==> config.mk <==
export PLATFORM = ihp-sg13g2
export DESIGN_NAME = bin2bcd_seq
export DESIGN_NICKNAME = d
export VERILOG_FILES = /design/src/rtl/bin2bcd_seq.sv
export SDC_FILE = /design/constraint.sdc
export NUM_CORES = 1
export LEC_CHECK = 0
export ABC_AREA = 1
export BUFFER_PORTS_ARGS = -buffer_cell sg13g2_buf_2
export CORE_ASPECT_RATIO = 0.5
export CORE_MARGIN = 24
export CORE_UTILIZATION = 30
export CTS_CLUSTER_SIZE = 6
export DETAILED_ROUTE_END_ITERATION = 16
export GPL_TIMING_DRIVEN = 0
export PLACE_DENSITY = 0.45
export SLEW_MARGIN = 20
export SYNTH_ARGS = -nofsm -noshare
export SYNTH_HDL_FRONTEND = slang
export SYNTH_SLANG_ARGS = --single-unit
==> constraint.sdc <==
create_clock -name clk -period 1 [get_ports clk]
set_clock_uncertainty 0.05 [all_clocks]
set_input_delay 0.15 -clock clk [delete_from_list [all_inputs] [get_ports clk]]
set_output_delay 0.15 -clock clk [all_outputs]
set_load 0.02 [all_outputs]
==> src/rtl/bin2bcd_seq.sv <==
// Iterative shift-add-3 binary-to-BCD converter, one input bit per clock, start/done handshake.
// Optional build macro BCD_SAT_EN: clamp every tetrad to 9 when the result overflows D digits.
module bin2bcd_seq #(
  parameter int BW = 8,
  parameter int D  = 3
) (
  input  logic            clk,
  input  logic            rst,
  input  logic            start,
  input  logic [BW-1:0]   bin,
  output logic            busy,
  output logic            done,
  output logic [4*D-1:0]  bcd,
  output logic            ovf
);

  localparam int CW = (BW > 1) ? $clog2(BW) : 1;

  typedef enum logic [1:0] {
    ST_IDLE  = 2'd0,
    ST_SHIFT = 2'd1,
    ST_DONE  = 2'd2
  } state_t;

  state_t          state_reg;
  logic [BW-1:0]   shift_reg;
  logic [4*D-1:0]  digits_reg;
  logic            ovf_work_reg;
  logic [CW-1:0]   count_reg;

  logic [4*D-1:0]  adjusted;
  logic [4*D-1:0]  digits_next;
  logic [BW-1:0]   shift_next;
  logic            ovf_next;
  logic [4*D-1:0]  result_next;

  // Per-tetrad +3 correction; no carry crosses into the neighbouring tetrad.
  genvar gi;
  generate
    for (gi = 0; gi < D; gi++) begin : g_adj
      assign adjusted[4*gi +: 4] = (digits_reg[4*gi +: 4] >= 4'd5)
                                   ? digits_reg[4*gi +: 4] + 4'd3
                                   : digits_reg[4*gi +: 4];
    end
  endgenerate

  assign digits_next = {adjusted[4*D-2:0], shift_reg[BW-1]};
  assign shift_next  = shift_reg << 1;
  // Any bit pushed out of the top tetrad means the value needs more than D digits.
  assign ovf_next    = ovf_work_reg | adjusted[4*D-1];

`ifdef BCD_SAT_EN
  assign result_next = ovf_next ? {D{4'h9}} : digits_next;
`else
  assign result_next = digits_next;
`endif

  always_ff @(posedge clk) begin
    if (rst) begin
      state_reg    <= ST_IDLE;
      shift_reg    <= '0;
      digits_reg   <= '0;
      ovf_work_reg <= 1'b0;
      count_reg    <= '0;
      busy         <= 1'b0;
      done         <= 1'b0;
      bcd          <= '0;
      ovf          <= 1'b0;
    end else begin
      case (state_reg)
        ST_IDLE: begin
          done <= 1'b0;
          busy <= 1'b0;
          if (start) begin
            shift_reg    <= bin;
            digits_reg   <= '0;
            ovf_work_reg <= 1'b0;
            count_reg    <= CW'(BW - 1);
            busy         <= 1'b1;
            state_reg    <= ST_SHIFT;
          end
        end
        ST_SHIFT: begin
          shift_reg    <= shift_next;
          digits_reg   <= digits_next;
          ovf_work_reg <= ovf_next;
          if (count_reg == '0) begin
            // Final shift: publish the result so it is valid alongside done.
            bcd       <= result_next;
            ovf       <= ovf_next;
            done      <= 1'b1;
            state_reg <= ST_DONE;
          end else begin
            count_reg <= count_reg - 1'b1;
          end
        end
        ST_DONE: begin
          done      <= 1'b0;
          busy      <= 1'b0;
          state_reg <= ST_IDLE;
        end
        default: begin
          done      <= 1'b0;
          busy      <= 1'b0;
          state_reg <= ST_IDLE;
        end
      endcase
    end
  end

endmodule
### Word level (Yosys, flattened, before mapping)

Index checks and enable logic that the tools add are counted.

| operators by class | value |
|---|---|
| multiplexer cells | 17 |
| equal/unequal tests | 4 |
| add/subtract/negate cells | 4 |
| bitwise operators | 2 |
| reductions and logical operators | 8 |
| order comparisons | 3 |

Operators with widths:

| operator | count |
|---|---|
| 12-bit case mux with 2 select lines | 1 |
| 8-bit case mux with 2 select lines | 1 |
| 4-bit by 2-bit adder with 4-bit output (second input constant) | 3 |
| 4-bit by 3-bit >= comparator with 1-bit output (second input constant) | 3 |
| 12-bit two-way mux | 1 |
| 4-bit two-way mux | 3 |
| 8-bit two-way mux | 1 |
| 3-bit two-way mux | 2 |
| 2-bit != test (second input constant) | 3 |
| 3-bit case mux with 2 select lines | 1 |
| 2-bit AND reduction | 3 |
| 2-bit two-way mux | 2 |
| 1-bit case mux with 2 select lines | 2 |
| 2-bit case mux with 2 select lines | 1 |
| 3-bit zero test | 1 |
| 3-bit AND reduction | 1 |
| 3-bit by 1-bit subtractor with 3-bit output (second input constant) | 1 |
| 2-bit by 1-bit equality test with 1-bit output (second input constant) | 1 |
| 2-bit zero test | 1 |
| 1-bit two-way mux | 2 |
| 2-bit nonzero test | 1 |
| 2-bit OR reduction | 1 |
| 1-bit inverter | 1 |
| 1-bit bitwise OR | 1 |

| word-level totals | value |
|---|---|
| input bits | 11 |
| word-level logic and storage cells | 47 |
| output and inout port bits | 15 |
| register bits | 41 |

### Logic depth before layout (Yosys ltp)

Gate-level depths: netlist (run 1).

| logic depth | value |
|---|---|
| depth after elaboration | 4 |
| depth in mapped cells | 9 |
| gate-level depth less buffers | 9 |

### Least setup slack after synthesis (run 1)

Ideal clock, no wire load.

| timing path | value |
|---|---|
| path type | register to register |
| start | register count_reg[1] |
| end | register bcd[2] |
| period minus slack after synthesis | 0.937 ns |
| buffers on the path | 1 |
| slack | 0.063 ns |
| required time | 0.832 ns |
| data arrival time | 0.769 ns |
| library setup time | 0.118 ns |
| cell stages (with the launch flop) | 8 |
| cell sequence | dfrbpq_1 inv_4 nand3b_1 nor2_2 inv_4 buf_8 nor3_2 nor2b_1 |

| between the ends | value |
|---|---|
| word-level cells in the longest chain between the ends | 2 |

RTL lines:

| element | RTL line | source |
|---|---|---|
| start: declaration | 29 | `logic [CW-1:0] count_reg;` |
| start signal: assignment | 78 | `count_reg <= CW'(BW - 1);` |
| start signal: assignment | 94 | `count_reg <= count_reg - 1'b1;` |
| 3-bit zero test | 87 | `if (count_reg == '0) begin` |
| 2-bit AND reduction (no line) | n/a |  |
| end signal: assignment | 89 | `bcd <= result_next;` |
| end: declaration | 13 | `output logic [4*D-1:0] bcd,` |

No other way between the ends.
A chain may end at the register's enable or synchronous reset.

### Worst setup path after layout (run 1)

| timing path | value |
|---|---|
| start | register state_reg[0] |
| end | register bcd[2] |

| between the ends | value |
|---|---|
| word-level cells in the longest chain between the ends | 2 |

RTL lines:

| element | RTL line | source |
|---|---|---|
| start: declaration | 25 | `state_t state_reg;` |
| start signal: assignment | 60 | `state_reg <= ST_IDLE;` |
| start signal: assignment | 80 | `state_reg <= ST_SHIFT;` |
| start signal: assignment | 92 | `state_reg <= ST_DONE;` |
| 2-bit by 1-bit equality test with 1-bit output | 70 | `case (state_reg)` |
| 2-bit AND reduction (no line) | n/a |  |

No other way between the ends.

==> results of run 1 <==
## power breakdown
part / switching [uW] / internal [uW] / total, uW
logic: 279 / 259 / 537
registers: 32.3 / 2370 / 2400
clock network: 466 / 682 / 1150
## routing by layer
layer   vias to the layer above  wire, microns
Metal2                      728           3700
Metal4                        0             36
Metal3                       11           3490
Metal5                        -              0
Metal1                     1006              -
## Yosys cell counts
cell       n
nand3_1    2
nand2_1   61
xnor2_1    2
nand2_2    1
inv_2      2
buf_8      3
inv_1     29
a21oi_1   15
tiehi      1
nand3b_1   2
inv_4      3
nor2_1    29
nor3_1     2
o21ai_1   37
a21o_1     1
nor2b_1   15
dfrbpq_1  41
buf_1      3
buf_2      1
nand2b_1   1
nor3_2     2
nor2_2     3
## layout make-up
type,count,area (sq um),area share
clock buffer,9,212,0.0421
sequential,41,2010,0.399
clock inverter,7,38.1,0.00755
timing repair buffer,51,648,0.128
buffer,7,105,0.0209
inverter,34,214,0.0424
tie,41,298,0.0590
multi-input combinational,173,1520,0.300
## logic make-up (layout without fill, tap and decap cells)
group,after synthesis,count (layout)
buffers and inverters,41,108
xor gates and xnor gates,2,2
DFF,41,41
and+or+nand+nor,118,118
AOI/OAI and AO/OA,53,53
other,1,41
## final timing paths
kind | endpoint | slack, ns | depth (start not counted)
worst min-delay path | count_reg[0] | 0.07 | 2
worst max-delay path | bcd[2] | -0.06 | 9
worst min register to register | done | 0.25 | 2
worst max register to register | bcd[2] | -0.06 | 9
## through the flow
step	setup WS [ns]	total power [uW]	hold slack [ns]
after floorplan	0.0629	2660	0.203
after global placement	-0.197	2780	0.235
after detailed placement	-0.413	2800	0.236
after CTS	-0.0469	4060	0.0588
after global routing	-0.126	4260	0.0598
final	-0.0615	4080	0.0717
## repair_timing
action                     in CTS  in global routing
setup endpoints to repair      34                 35
gates resized for setup        40                 18
setup buffers                  16                  8
gates cloned                    0                  0
pin swaps                      12                 14
## layout by cell type, fill, tap and decap left out
cell type	n
buf_16	3
a21o_1	1
nor2_2	15
buf_8	19
nor2b_1	14
nor2_1	17
nand3b_1	2
dfrbpq_1	38
nand2_1	58
a21oi_1	15
inv_2	4
inv_4	4
nor3_2	3
buf_2	30
xnor2_1	2
nor3_1	1
buf_1	15
nand2_2	4
o21ai_1	37
tiehi	41
inv_1	33
nand2b_1	1
nor2b_2	1
dfrbpq_2	3
nand3_1	2
==> flow_summary.yaml, run 1 <==
floorplanning:
  io_pins: 26
  dieHeight_microns: 127
  die_w_microns: 207
  die_area_sq_um: 26300
  tap_cells: 0
  coreArea_sq_um: 12000
  row_count: 20
  start_util: 0.315
timing:
  rsz0062_at_grt: "yes"
  worst_pin_slew_ns: 0.223
  min_period_ns: 1.06
  post-route-period-util: 1.06
  timing.slew.headroom: 0.911
  setup_slack_ns: -0.0615
  drv_fanout: 0
  tns_ns: -0.246
  hold_violations: 0
  finalSetupViolCount: 12
  fmax_ghz: 0.942
  slew_violations: 0
cells_and_area:
  final_cell_area_sq_um: 5040
  finalNonFillerCells: 363
  drive_gt1_frac: 0.237
  area_growth_pct: 33.7
  utilization: 0.421
  fillCellCount: 777
  diodes: 0
  num-nets-final: 369
critical_path:
  r2r-start: "state_reg[0]"
  worst-path-max-fanout: 8
  end_kind: "flip-flop"
  path_class: "flip-flop to flip-flop"
  crit_family: "buffers and inverters"
  crit_chain: "buf_1 -> nand2_2 -> buf_8 -> nor2_2 -> inv_4 -> buf_8 -> buf_16 -> nor3_2 -> nor2b_2"
  cp_slowest_stage_delay_ns: 0.19
  startpoint: "state_reg[0]"
  cpMostUsedCell: "buf_8"
  worstPathArrival_ns: 1.07
  crit_slowest_cell: "dfrbpq_2"
  cp.required_ns: 1.01
  cp-start-kind: "flip-flop"
  crit_buf_inv: 5
global_routing:
  grt_use_metal3: 0.0715
  antenna_found_initial: 0
  grtUsagemetal2: 0.0882
  grtUsagemetal4: 0
  grt_use_total: 0.0395
  overflow: 0
  busiest_layer: "Metal2"
  grt_pass1_vias: 1907
  grt_pass1_wl_mm: 11.8
  grt_max_degree: 9
route:
  drc: 0
  wl_per_cell_microns: 19.9
  antenna_left: 0
  drt_iter0_drc: 77
  route.vias.total: 1745
  firstDrtPassIters: 4
  vias_per_cell: 4.81
  wirelength_mm: 7.23
run_status:
  violations: "setup timing"
  outcome: "finished with violations"
run:
  drv_cap: 0
logic_synthesis:
  yosysTopAreaCellShare: 0.532
  seq_area_frac_synth: 0.532
  yosys_warnings: 1
  yosys.area_share.simple: 0.248
  synth-seq-cells: 41
  yosysTopAreaCell: "dfrbpq_1"
  yosys-top-cells-area: "dfrbpq_1 53%, nand2_1 12%, o21ai_1 8.9%"
  synth_cells: 256
  synth_xor_xnor_area_share: 0.00770
  synth_cell_types: 22
  synth_mux_area_frac: 0
  syn_area_sq_um: 3770
  synth_compound_area_frac: 0.128
  synth_comb_area_leader: "simple AND/OR/NAND/NOR gates"
  avgSynthCellArea_sq_um: 14.7
clock_tree:
  cts_tree: "done"
  clockBufferDepth: 2
  h-tree-depth: 3
  clkLatencyLatePin_ns: 0.17
  cts_hold_buf: 0
  cts-buffers-inserted: 9
  cts_sinks: 41
  clkTransAtPathRegs_ns: 0.03
  clock-root-buffer: "buf_8"
min_path:
  min-delay-start: "rst"
  min_path_type: "input port to flip-flop"
place:
  placed_area_sq_um: 4340
  dpl.hpwl_mm: 5.50
  place_congestion: 0.510
  dp.cells: 328
  io_buffers: 24
pwr:
  p_per_area_nw_per_um2: 810
  p_leak_uw: 0.456
  vdd_drop_max_uv: 20600
Note: power is estimated with default switching activity, not from simulation.
==> inputs of run 2 (changes only) <==
- ABC_AREA: 1 -> not set
- BUFFER_PORTS_ARGS: -buffer_cell sg13g2_buf_2 -> not set
- DONT_BUFFER_PORTS: not set -> 1
- PLACE_DENSITY: 0.45 -> 0.42
==> run 2 against run 1 <==
The run still ends with setup timing unresolved. Utilization down 0.32 points. Cell count down 19%. Non-clock buffer count down 19. Sequential share of layout area up 0.89 points. Die area down 1.9%. Synthesized area down 2.8%. Highest routed layer unchanged.
==> flow_summary.yaml, run 2 <==
critical_path:
  cp-start-kind: "flip-flop"
  cp.required_ns: 1.01
  path_class: "flip-flop to flip-flop"
  cpMostUsedCell: "buf_16"
  r2r_setup_slack_ns: -0.07
  reg2reg_depth: 8
  crit_buf_inv: 5
  end_kind: "flip-flop"
  crit_chain: "buf_8 -> buf_16 -> or2_1 -> a21oi_2 -> buf_8 -> buf_16 -> buf_16 -> a21o_1"
  crit_slowest_cell: "dfrbpq_2"
  startpoint: "state_reg[0]"
  crit_family: "buffers and inverters"
  worst-path-max-fanout: 8
  r2r-start: "state_reg[0]"
  cp_slowest_stage_delay_ns: 0.19
  worstPathArrival_ns: 1.09
  reg2reg_to: "digits_reg[1]"
floorplanning:
  start_util: 0.311
  coreArea_sq_um: 11800
  die_w_microns: 204
  dieHeight_microns: 126
  row_count: 20
  tap_cells: 0
  io_pins: 26
  die_area_sq_um: 25800
cells_and_area:
  ff_latch_area_sq_um: 2010
  num-nets-final: 301
  diodes: 0
  utilization: 0.418
  drive_gt1_frac: 0.217
  fillCellCount: 730
  most-common-layout-cells: "41 x tiehi, 39 x dfrbpq_1, 27 x o21ai_1"
  multi_input_area_sq_um: 1560
  final_common_cell: "tiehi"
  finalNonFillerCells: 295
  area_growth_pct: 34.4
route:
  wl_metal3_mm: 4.04
  vias_per_cell: 5.44
  wirelength_mm: 7.88
  drc: 0
  metal2_length_mm: 3.80
  dr_wl_metal4_microns: 35
  route.vias.total: 1605
  antenna_left: 0
  drt_iter0_drc: 57
  wl_per_cell_microns: 26.7
  firstDrtPassIters: 4
min_path:
  min-delay-start: "bin[0]"
  min_path_type: "input port to flip-flop"
  min_to: "shift_reg[0]"
  min_path_cells: 2
timing:
  finalSetupViolCount: 32
  hold-worst-slack_ns: 0.0620
  worst_pin_slew_ns: 0.354
  post-route-period-util: 1.07
  setup_slack_ns: -0.0736
  slew_violations: 0
  hold_violations: 0
  timing.slew.headroom: 0.859
  fmax_ghz: 0.931
  min_period_ns: 1.07
  rsz0062_at_grt: "yes"
  drv_fanout: 0
global_routing:
  grt_pass1_wl_mm: 11.6
  grt_use_total: 0.0423
  overflow: 0
  grt_pass1_vias: 1642
  antenna_found_initial: 0
  grt_max_degree: 9
logic_synthesis:
  synth.most_common_cell: "dfrbpq_1"
  syn_area_sq_um: 3670
  synth-seq-cells: 41
  yosys_warnings: 1
  yosysTopAreaCell: "dfrbpq_1"
  seq_area_frac_synth: 0.548
  synth_flop_cell: "dfrbpq_1"
  synth_cell_types: 29
  yosys-top-cells-area: "dfrbpq_1 55%, o21ai_1 6.7%, a22oi_1 4.1%"
  yosysTopAreaCellShare: 0.548
  synth_common_cells: "41 x dfrbpq_1, 27 x o21ai_1, 16 x nand2_1"
  avgSynthCellArea_sq_um: 17.4
  synth_cells: 211
place:
  place_congestion: 0.478
  io_buffers: 0
  dpl.hpwl_mm: 5.62
  dp.cells: 260
clock_tree:
  cts_sinks: 41
  h-tree-depth: 3
  clkTransAtPathRegs_ns: 0.03
  cts_tree: "done"
  cts_hold_buf: 0
  clock-root-buffer: "buf_8"
  clockBufferDepth: 2
  clkLatencyLatePin_ns: 0.18
  cts-buffers-inserted: 9
run_status:
  violations: "setup timing"
  outcome: "finished with violations"
pwr:
  p_leak_uw: 0.462
  p_per_area_nw_per_um2: 832
  power_uw: 4100
  vdd_drop_max_uv: 4650
run:
  drv_cap: 0
-- run 2: timing repair --
action | in CTS | in global routing
gates resized for setup | 40 | 30
endpoints found under the setup margin | 37 | 39
setup buffers | 16 | 9
gates cloned | 0 | 0
pin swaps | 8 | 11
-- run 2: area by class of cell --
cell class | instances | area share
Inverter | 12 | 0.0136
Timing Repair Buffer | 30 | 0.114
Clock buffer | 9 | 0.0431
Multi-Input combinational cell | 146 | 0.316
Buffer | 9 | 0.0372
Tie cell | 41 | 0.0604
Sequential cell | 41 | 0.408
Clock inverter | 7 | 0.00773
-- run 2: through the flow --
step	cell area [sq um]	setup slack [ns]	TNS [ns]
6_report	4930	-0.0736	-1.21
5_1_grt	4930	-0.124	-3.08
4_1_cts	4670	-0.233	-5.40
3_5_place_dp	4020	-0.678	-15.66
3_3_place_gp	3960	-0.486	-11.13
2_1_floorplan	3960	-0.152	-1.70
-- run 2: kinds of logic after synthesis --
logic type | Yosys count | synth area share
compound gates | 62 | 0.172
flops | 41 | 0.548
buf+inv | 23 | 0.0480
other cells | 1 | 0.00198
xor+xnor | 3 | 0.0119
simple gates | 74 | 0.184
mux | 7 | 0.0346
-- run 2: worst max path at each step --
stage | end | slack [ns] | depth (start not counted)
2_1_floorplan | bcd[0] | -0.15 | 7
3_3_place_gp | bcd[5] | -0.49 | 7
4_1_cts | bcd[5] | -0.23 | 9
5_1_grt | bcd[5] | -0.12 | 7
3_5_place_dp | bcd[5] | -0.68 | 9
6_report | digits_reg[1] | -0.07 | 8
-- run 2: where the power goes --
group / internal, uW / switching, uW
sequential: 2350 / 75.9
combinational: 302 / 230
clock: 682 / 461
total: 3330 / 767
-- run 2: metal layers --
layer / part of all wire / GRT usage / up-vias
Metal4: 0.0044 / 0 / 0
Metal2: 0.48 / 0.0913 / 700
Metal1: - / - / 897
Metal5: 0 / 0 / -
Metal3: 0.51 / 0.0792 / 8
==> inputs of run 3 (changes only) <==
- PLACE_DENSITY: 0.42 -> 0.41
- clock period: 1 -> 1.2 ns (I/O delays scaled with it)
==> run 3 against run 2 <==
The run now ends clean. Via count shrank 2.1%. Global-route usage is essentially flat. Total power shrank 19%. Largest cell class unchanged. Cell count shrank 3.7%. Critical path depth grew 1.
==> flow_summary.yaml, run 3 (synthesis gave the netlist of run 2 again) <==
global_routing:
  antenna_found_initial: 0
  grt_use_total: 0.0423
  overflow: 0
  grt_max_degree: 9
  grt_pass1_wl_mm: 11.7
  grt_pass1_vias: 1699
place:
  dpl.hpwl_mm: 5.64
  place_congestion: 0.476
  io_buffers: 0
route:
  route.vias.total: 1572
  firstDrtPassIters: 3
  antenna_left: 0
  drc: 0
  drt_iter0_drc: 61
  wl_per_cell_microns: 27.0
  vias_per_cell: 5.54
  wirelength_mm: 7.68
cells_and_area:
  drive_gt1_frac: 0.141
  final_common_cell: "tiehi"
  num-nets-final: 290
  utilization: 0.388
  diodes: 0
  most-common-layout-cells: "41 x tiehi, 40 x dfrbpq_1, 27 x o21ai_1"
  area_growth_pct: 24.9
  fillCellCount: 754
run:
  drv_cap: 0
clock_tree:
  h-tree-depth: 3
  cts_tree: "done"
  clockBufferDepth: 2
  clock-root-buffer: "buf_8"
  cts_sinks: 41
  clkTransAtPathRegs_ns: 0.03
  clkLatencyLatePin_ns: 0.18
  cts-buffers-inserted: 9
  cts_hold_buf: 0
pwr:
  swShare: 0.187
  seq_power_share: 0.606
  vdd_drop_max_uv: 3960
  p_int_uw: 2710
  power_frac_clock: 0.288
  switchingPower_uw: 621
  combPwrFrac: 0.106
  p_leak_uw: 0.472
  p_per_area_nw_per_um2: 727
timing:
  hold_violations: 0
  slew_violations: 0
  timing.slew.headroom: 0.866
  worst_pin_slew_ns: 0.337
  rsz0062_at_grt: "no"
  min_period_ns: 1.11
  drv_fanout: 0
  finalSetupViolCount: 0
  tns_ns: 0
  fmax_ghz: 0.902
  post-route-period-util: 0.924
floorplanning:
  tap_cells: 0
  io_pins: 26
  coreArea_sq_um: 11800
  die_w_microns: 204
  dieHeight_microns: 126
  start_util: 0.311
  die_area_sq_um: 25800
  row_count: 20
critical_path:
  crit_slowest_cell: "dfrbpq_1"
  path_class: "flip-flop to flip-flop"
  worst-path-max-fanout: 8
  cp_slowest_stage_delay_ns: 0.19
  reg2reg_depth: 9
  cp-start-kind: "flip-flop"
  end_kind: "flip-flop"
  cp.required_ns: 1.19
  r2r-start: "state_reg[0]"
  startpoint: "state_reg[0]"
  crit_chain: "buf_8 -> buf_8 -> or2_1 -> a21oi_2 -> buf_8 -> buf_8 -> buf_8 -> nand2_1 -> o21ai_1"
  worstPathArrival_ns: 1.10
  cpMostUsedCell: "buf_8"
  reg2reg_to: "digits_reg[6]"
  crit_end: "digits_reg[6]"
  r2r_setup_slack_ns: 0.09
run_status:
  outcome: "complete, no violations"
min_path:
  min_path_type: "input port to flip-flop"
run 3: changes by cell type in the layout (fill, tap and decap cells not counted), moves of 2 or more:
cell / previous run / this run
buf_16: 8 / 3
nand2_2: 9 / 4
nor2_2: 2 / 0
nor4_2: 3 / 1
buf_2: 10 / 5
nor4_1: 1 / 3
nand2_1: 11 / 16
nor2_1: 9 / 11
run 3: power by group through the flow:
stage | Clock, uW | Sequential (uW) | Combinational (uW)
6_report | 958 | 2020 | 354
5_1_grt | 1050 | 2030 | 393
4_1_cts | 984 | 2020 | 326
3_5_place_dp | 0 | 2030 | 259
3_3_place_gp | 0 | 2030 | 242
2_1_floorplan | 0 | 2020 | 186
run 3: repair_timing:
item / 4_1_cts / 5_1_grt
setup endpoints to repair: 33 / 25
pin swaps: 2 / 3
cloned: 0 / 0
gates resized for setup: 26 / 11
setup buffers: 8 / 3
run 3: how the worst min path moves through the flow:
stage | startpoint | endpoint | slack, ns | cells after the start
6_report | bin[0] | shift_reg[0] | 0.09 | 2
5_1_grt | bin[0] | shift_reg[0] | 0.08 | 2
4_1_cts | bin[0] | shift_reg[0] | 0.08 | 2
3_5_place_dp | shift_reg[0] | shift_reg[0] | 0.25 | 2
3_3_place_gp | shift_reg[6] | shift_reg[6] | 0.26 | 2
2_1_floorplan | shift_reg[0] | shift_reg[0] | 0.23 | 2
run 3: through the flow:
step	power, uW	instance area (sq um)	setup WS, ns	cells	hold WS [ns]
after detailed placement	2290	4020	-0.468	260	0.249
after floorplan	2200	3960	0.0478	251	0.230
after global routing	3470	4580	0.00651	284	0.0830
after global placement	2280	3960	-0.284	251	0.256
final	3330	4580	0.0915	284	0.0869
after CTS	3330	4490	-0.0425	282	0.0833
run 3: layout make-up:
class                      instances  area [sq um]  area share
clock inverter                     7          38.1     0.00832
buffer                            10           161      0.0353
multi-input combinational        146          1490       0.325
tie                               41           298      0.0650
inverter                          12          67.1      0.0147
sequential                        41          2010       0.439
timing repair buffer              18           303      0.0662
clock buffer                       9           212      0.0464
run 3: worst max-delay path, delay by kind of cell (launching register included):
| family | cells | cell delay, ns |
|---|---|---|
| AOI/OAI and AO/OA | 2 | 0.15 |
| and+or+nand+nor | 2 | 0.18 |
| DFF | 1 | 0.19 |
| buffers and inverters | 5 | 0.41 |
run 3: layer usage:
layer	GRT usage	wire (microns)
Metal2	0.0880	3720
Metal5	0	0
Metal4	0	14
Metal3	0.0815	3940
